`src/rtl/mux_2to1.sv`:
```
// 2:1 word multiplexer built from gate primitives, plus a load-enabled,
// async-reset registered copy of the result for pipeline boundaries.
`timescale 1ns/10ps
module mux_2to1 #(
  parameter int WIDTH    = 64,
  parameter int GATE_DLY = 50
) (
  input  logic             clk,
  input  logic             rst_n,
  input  logic [WIDTH-1:0] i0,
  input  logic [WIDTH-1:0] i1,
  input  logic             sel,
  input  logic             en,
  output logic [WIDTH-1:0] out,
  output logic [WIDTH-1:0] out_q
);

  wire             sel_n;
  wire [WIDTH-1:0] and0;
  wire [WIDTH-1:0] and1;
  logic [WIDTH-1:0] out_d;

  // One inverter drives every bit slice, so sel-to-out is three gate delays.
  not #(GATE_DLY) u_sel_inv (sel_n, sel);

  for (genvar k = 0; k < WIDTH; k++) begin : g_bit
    and #(GATE_DLY) u_and0 (and0[k], i0[k], sel_n);
    and #(GATE_DLY) u_and1 (and1[k], i1[k], sel);
    or  #(GATE_DLY) u_or   (out[k], and0[k], and1[k]);
  end

  always_comb begin
    out_d = out_q;
    if (en) out_d = out;
  end

  always_ff @(posedge clk or negedge rst_n) begin
    if (!rst_n) out_q <= '0;
    else        out_q <= out_d;
  end

endmodule

```
`config.mk`:
```
export PLATFORM = ihp-sg13g2
export DESIGN_NAME = mux_2to1
export DESIGN_NICKNAME = d
export VERILOG_FILES = /design/src/rtl/mux_2to1.sv
export SDC_FILE = /design/constraint.sdc
export NUM_CORES = 1
export LEC_CHECK = 0
export BUFFER_PORTS_ARGS = -buffer_cell sg13g2_buf_2
export CAP_MARGIN = 25
export CORE_AREA = 18 18 140 131
export CTS_CLUSTER_DIAMETER = 80
export CTS_CLUSTER_SIZE = 6
export DETAILED_ROUTE_END_ITERATION = 6
export DIE_AREA = 0 0 158 149
export GPL_TIMING_DRIVEN = 0
export PLACE_DENSITY = 0.87
export SLEW_MARGIN = 15
export SYNTH_ARGS = -nofsm -noshare
export SYNTH_HDL_FRONTEND = slang
export SYNTH_SLANG_ARGS = --single-unit
```
`constraint.sdc`:
```
create_clock -name clk -period 1.7 [get_ports clk]
set_clock_uncertainty 0.15 [all_clocks]
set_input_delay 0.34 -clock clk [delete_from_list [all_inputs] [get_ports clk]]
set_output_delay 0.34 -clock clk [all_outputs]
set_load 0.01 [all_outputs]
```
==> results of run 1 <==
## cell families (layout without fill, tap and decap cells)
| group | after synthesis | count (layout) | share of synthesized area (%) |
|---|---|---|---|
| mux | 128 | 128 | 39.8 |
| flops | 64 | 64 | 53.5 |
| buf+inv | 14 | 312 | 6.69 |
## path summary, 6_finish.rpt
path | end | depth (start not counted)
worst max register to register | out_q[20]$_DFFE_PN0P_ | 1
worst min register to register | out_q[31]$_DFFE_PN0P_ | 1
min in group asynchronous | out_q[50]$_DFFE_PN0P_ | 2
worst min-delay path | out_q[63]$_DFFE_PN0P_ | 2
max in group asynchronous | out_q[0]$_DFFE_PN0P_ | 4
worst max-delay path | out[3] | 6
## metal layers
layer	share of wire, %	global-route usage, %
Metal5	0	0
Metal4	0.23	0
Metal3	44	14.7
Metal2	55	22.9
## cell type report
cell class              instances  area, sq um  share of cell area (%)
clock buffers                  17          392                    4.47
plain buffers                  14          392                    4.47
flip-flops and latches         64         3140                    35.7
multi-input cells             128         2330                    26.6
repair buffers                281         2520                    28.8
## per-stage QoR
step,setup TNS [ns],hold slack (ns)
2_1_floorplan,0,0.175
3_3_place_gp,0,0.158
3_5_place_dp,-18.09,0.160
4_1_cts,0,0.0873
5_1_grt,0,0.0811
6_report,0,0.0911
## cell usage in the layout (no fill, tap or decap)
| cell type | n |
|---|---|
| buf_2 | 267 |
| dfrbpq_1 | 64 |
| buf_1 | 18 |
| buf_16 | 7 |
| buf_4 | 4 |
| mux2_1 | 124 |
| buf_8 | 16 |
| mux2_2 | 4 |
## power groups by stage
stage               sequential [mW]  clock (mW)  combinational (mW)
global route                   2.30        1.18               0.809
CTS                            2.28        1.12               0.764
finish                         2.28        1.10               0.756
detailed placement             2.30           0               0.764
global placement               2.29           0               0.732
floorplan                      2.33           0               0.310
## what timing repair did
| action | CTS | global route |
|---|---|---|
| endpoints found under the hold margin | 0 | 0 |
| setup endpoints to repair | 53 | 8 |
| cloned | 0 | 0 |
| gates resized for setup | 6 | 1 |
==> reports/metrics.csv, run 1 <==
stage,metric,value,unit
synthesis,synth_top_area_share,53.5,%
worst_setup_path,crit_path_max_fanout,8,
clocking,hold_buffers,0,
finish,design_area,8770,sq um
synthesis,synth_area,5860,sq um
detailed_routing,drc,0,
clocking,cts_tree,done,
floorplanning,die_x,158,microns
synthesis,synth-main-ff-cell,dfrbpq_1,
detailed_routing,avgRoutedWirePerCell,33.3,microns
finish,largest_reg_flops,64,
worst_setup_path,cp-start-kind,input pin,
clocking,cts_htree_levels,4,
floorplanning,initial_core_util,44.0,%
detailed_routing,totalWireLength,16.8,mm
pwr,internal_power,3.37,mW
worst_setup_path,end_kind,primary output,
pwr,power.clock.fraction,26.7,%
detailed_routing,dr.pass1.iters,4,
grt,antenna_found_initial,0,
floorplanning,num_io_pins,260,
synthesis,synth.top_cells.by_count,"mux2_1 (124), dfrbpq_1 (64), buf_16 (7)",
worst_setup_path,crit_chain,"buf_16, buf_4, buf_16, buf_2, mux2_1, buf_2",
sta,rsz0062_at_grt,no,
worst_setup_path,path_class,in2out,
worst_setup_path,cp.arrival,1.13,ns
floorplanning,rows,29,
worst_setup_path,r2r-start,out_q[20]$_DFFE_PN0P_,
synthesis,synthDistinctLibCells,6,
worst_hold_path,hold_path.class,in2reg,
run_status,status,finished with violations,
placement,gp_congestion,0.612,
floorplanning,core_region_area,13300,sq um
run_status,violations,fanout limit,
worst_setup_path,crit_family,buffers and inverters,
finish,regMostFlops,out_q,
clocking,cts-root-buf,buf_4,
grt,grt.overflow.total,0,
placement,dp_hpwl,14.6,mm
worst_setup_path,cp_slowest_cell,mux2_1,
floorplanning,nWellTaps,0,
finish,antenna_cells,0,
synthesis,yosys-top-cells-area,"dfrbpq_1 (54%), mux2_1 (38%), buf_16 (5.4%), mux2_2 (1.4%), buf_2 (0.77%)",
placement,pre_cts_slack,-0.368,ns
sta,drv_fanout,1,
pwr,p_switching,0.769,mW
worst_setup_path,max_stage_delay,0.21,ns
finish,reg_top3,out_q: 64 flops,
finish,area_growth,49.8,%
detailed_routing,avgViaCountPerCell,5.25,
clocking,clk_path_buf_depth,2,
worst_hold_path,min-delay-start,en,
sta,relSlewSlack,90.2,%
sta,fin_ws,0.0768,ns
synthesis,seq_area_frac_synth,53.5,%
grt,grt_pass1_vias,3017,
synthesis,yosysWarningCount,1,
detailed_routing,metal2_length,9.29,mm
synthesis,avgSynthCellArea,28.4,sq um
sta,finalHoldViolCount,0,
finish,final_util,65.9,%
clocking,path_clk_slew,0.03,ns
detailed_routing,wl_metal4,38,microns
synthesis,syn_inst,206,
pwr,total_power,4.14,mW
placement,placed_area,8360,sq um
clocking,clk_latency,0.32,ns
grt,grt_max_degree,17,
synthesis,yosys.area.top_type,dfrbpq_1,
detailed_routing,wl_metal3,7.44,mm
detailed_routing,vias,2645,
sta,finalCriticalPeriod,1.62,ns
worst_setup_path,cp.required,1.21,ns
pwr,netSwitchingFraction,18.6,%
pwr,seqPwrFrac,55.1,%
synthesis,synth_most_common_cell,mux2_1,
detailed_routing,drt_iter0_drc,74,
finish,final_cells,504,
grt,grt.total_usage,9.17,%
sta,timing.fmax,0.616,GHz
clocking,postCtsSetupBuffers,0,
sta,worst_pin_slew,0.247,ns
sta,report.final.slew_viol_count,0,
clocking,cts.sinks,64,
grt,grt_pass1_wl,23.2,mm
worst_setup_path,r2r_setup_slack,1.13,ns
sta,period_share,95.5,%
placement,io_buffers,257,
placement,dp_cells,486,
finish,layout-drive-gt1-share,59.1,%
job,max-cap-violations,0,
pwr,p_leak,369,nW
pwr,vdd_drop_max,6.15,mV
floorplanning,die_y,149,microns
worst_setup_path,crit_buf_inv,5,
pwr,combPwrFrac,18.3,%
clocking,cts_made_buffers,17,
synthesis,ys_seq_elements,64,
worst_setup_path,crit_path_start,sel,
finish,nNetsFinal,638,
finish,fill_cells,614,
pwr,power_density,472,nW/um^2
floorplanning,die-area,23500,sq um
sta,setup_violations,0,
detailed_routing,ant_nets,0,
synthesis,syn_nets,338,
No activity file was read; power rests on OpenSTA's default activity.
==> run 2, diff against run 1 <==
CORE_AREA = 18 18 147 137   (was 18 18 140 131)
DIE_AREA = 0 0 165 155   (was 0 0 158 149)
PLACE_DENSITY = 0.76   (was 0.87)
==> run 2 against run 1 <==
- the run still ends with fanout limit unresolved
- sequential share of layout area fell by 0.066 points
- clock power is essentially flat
- register-to-register slack is essentially flat
- via count up 1.5%
==> reports/metrics.csv, run 2 (synthesized netlist as in run 1, its figures left out) <==
stage,metric,value,unit,change
floorplanning,initial_core_util,38.9,%,-5.1 points
placement,dp_hpwl,14.3,mm,-2.0%
worst_hold_path,holdPathEnd,out_q[62]$_DFFE_PN0P_,,
floorplanning,die-area,25600,sq um,+8.6%
finish,nNetsFinal,639,,+0.16%
clocking,path_clk_slew,0.03,ns,about the same
placement,pre_cts_slack,-0.432,ns,-0.0642 ns
finish,mostFrequentLayoutCells,"buf_2 (267), mux2_1 (124), dfrbpq_1 (64)",,
grt,grt_pass1_wl,23.6,mm,+1.7%
worst_setup_path,cp-start-kind,input pin,,
placement,gp_congestion,0.607,,-0.74%
floorplanning,num_io_pins,260,,unchanged
sta,relSlewSlack,89.4,%,-0.72 points
job,max-cap-violations,0,,unchanged
finish,area_growth,50.0,%,
detailed_routing,highest_layer,Metal4,,
finish,largest_reg_flops,64,,unchanged
worst_setup_path,cp.arrival,1.06,ns,-0.07 ns
sta,setup_tns,0,ns,unchanged
finish,layout-drive-gt1-share,59.0,%,-0.12 points
run_status,status,finished with violations,,
clocking,postCtsSetupBuffers,0,,unchanged
detailed_routing,totalWireLength,16.7,mm,-0.58%
clocking,cts.sinks,64,,unchanged
clocking,hold_buffers,0,,unchanged
grt,grt_max_degree,17,,unchanged
run_status,violations,fanout limit,,
grt,antenna_found_initial,0,,unchanged
floorplanning,die_x,165,microns,+4.4%
sta,fin_ws,0.153,ns,+0.0765 ns
finish,final_common_cell,buf_2,,
sta,finalCriticalPeriod,1.55,ns,-0.0765 ns
finish,regMostFlops,out_q,,
worst_hold_path,hold_path.class,in2reg,,
clocking,cts_tree,done,,
clocking,cts_made_buffers,17,,unchanged
sta,timing.fmax,0.647,GHz,+4.9%
detailed_routing,drc,0,,unchanged
clocking,clk_path_buf_depth,2,,unchanged
floorplanning,die_y,155,microns,+4.0%
worst_hold_path,holdPathStages,2,,unchanged
finish,fill_cells,747,,+22%
detailed_routing,drt_iter0_drc,80,,+8.1%
finish,multi_input_area,2330,sq um,unchanged
floorplanning,nWellTaps,0,,unchanged
sta,rsz0062_at_grt,no,,
pwr,vdd_drop_max,5.26,mV,-14%
worst_setup_path,r2r-end,out_q[44]$_DFFE_PN0P_,,
sta,worst_pin_slew,0.265,ns,+0.0180 ns
detailed_routing,vias,2684,,+1.5%
pwr,power_density,472,nW/um^2,about the same
detailed_routing,metal2_length,9.01,mm,-2.9%
grt,grt.total_usage,8.46,%,-0.72 points
floorplanning,core_region_area,15100,sq um,+13%
pwr,p_leak,480,nW,+30%
detailed_routing,avgRoutedWirePerCell,33.0,microns,-0.78%
grt,grt.overflow.total,0,,unchanged
sta,finalHoldViolCount,0,,unchanged
finish,reg_top3,out_q: 64 flops,,
sta,period_share,91.0,%,-4.5 points
sta,report.final.slew_viol_count,0,,unchanged
detailed_routing,avgViaCountPerCell,5.31,,+1.3%
worst_setup_path,cp.required,1.21,ns,about the same
worst_setup_path,r2r.worst_path.cells,1,,unchanged
clocking,cts_htree_levels,4,,unchanged
grt,grt_pass1_vias,3050,,+1.1%
worst_setup_path,r2r-start,out_q[44]$_DFFE_PN0P_,,
detailed_routing,wl_metal3,7.55,mm,+1.5%
placement,placed_area,8370,sq um,+0.17%
worst_setup_path,crit_path_max_fanout,8,,unchanged
finish,regArea,3140,sq um,unchanged
detailed_routing,wl_metal4,104,microns,+170%
sta,drv_fanout,1,,unchanged
clocking,clk_latency,0.32,ns,about the same
detailed_routing,dr.pass1.iters,4,,unchanged
finish,design_area,8790,sq um,+0.19%
finish,antenna_cells,0,,unchanged
worst_setup_path,path_class,in2out,,
worst_setup_path,end_kind,primary output,,
placement,io_buffers,257,,unchanged
sta,setup_violations,0,,unchanged
worst_setup_path,r2r_setup_slack,1.13,ns,about the same
detailed_routing,ant_nets,0,,unchanged
floorplanning,rows,31,,+6.9%
clocking,cts-root-buf,buf_4,,
worst_hold_path,min-delay-start,en,,
[run 2: worst max path at each step]
stage               startpoint               endpoint  slack, ns
floorplan                  sel                 out[0]       0.54
global placement         rst_n  out_q[54]$_DFFE_PN0P_       0.17
detailed placement         sel                out[11]      -0.43
CTS                        sel                out[11]       0.03
global route               sel                 out[5]       0.09
finish                     sel                out[11]       0.15
[run 2: stage by stage]
stage / total power [mW] / hold WS [ns] / std cells / utilization, %
6_report: 4.15 / 0.0837 / 505 / 58.3
5_1_grt: 4.31 / 0.0635 / 505 / 58.3
4_1_cts: 4.18 / 0.0761 / 505 / 58.2
3_5_place_dp: 3.06 / 0.159 / 488 / 55.5
3_3_place_gp: 3.03 / 0.158 / 463 / 54.3
2_1_floorplan: 2.64 / 0.175 / 206 / -
[run 2: power breakdown]
group          switching [mW]  internal [mW]  total [mW]
Clock                   0.406          0.707        1.11
Combinational           0.311          0.445       0.756
Sequential             0.0579           2.22        2.28
Total                   0.775           3.37        4.15
[run 2: what timing repair did]
action	4_1_cts	5_1_grt
setup endpoints to repair	53	1
gates resized for setup	7	1
gates cloned	0	0
[run 2: layout make-up]
class                   instances  area share, %
flip-flops and latches         64           35.7
repair buffers                282           28.9
multi-input cells             128           26.5
clock buffers                  17           4.46
plain buffers                  14           4.46
[run 2: metal layers]
| layer | global-route usage [%] | vias up |
|---|---|---|
| Metal1 | - | 1406 |
| Metal2 | 20.4 | 1257 |
| Metal3 | 14.0 | 21 |
| Metal4 | 0.0177 | 0 |
| Metal5 | 0 | - |
[run 2: critical path, cell delays in order]
cell    delay [ns]
buf_16        0.06
buf_8         0.11
buf_16        0.09
buf_2         0.14
mux2_1        0.22
buf_2         0.10
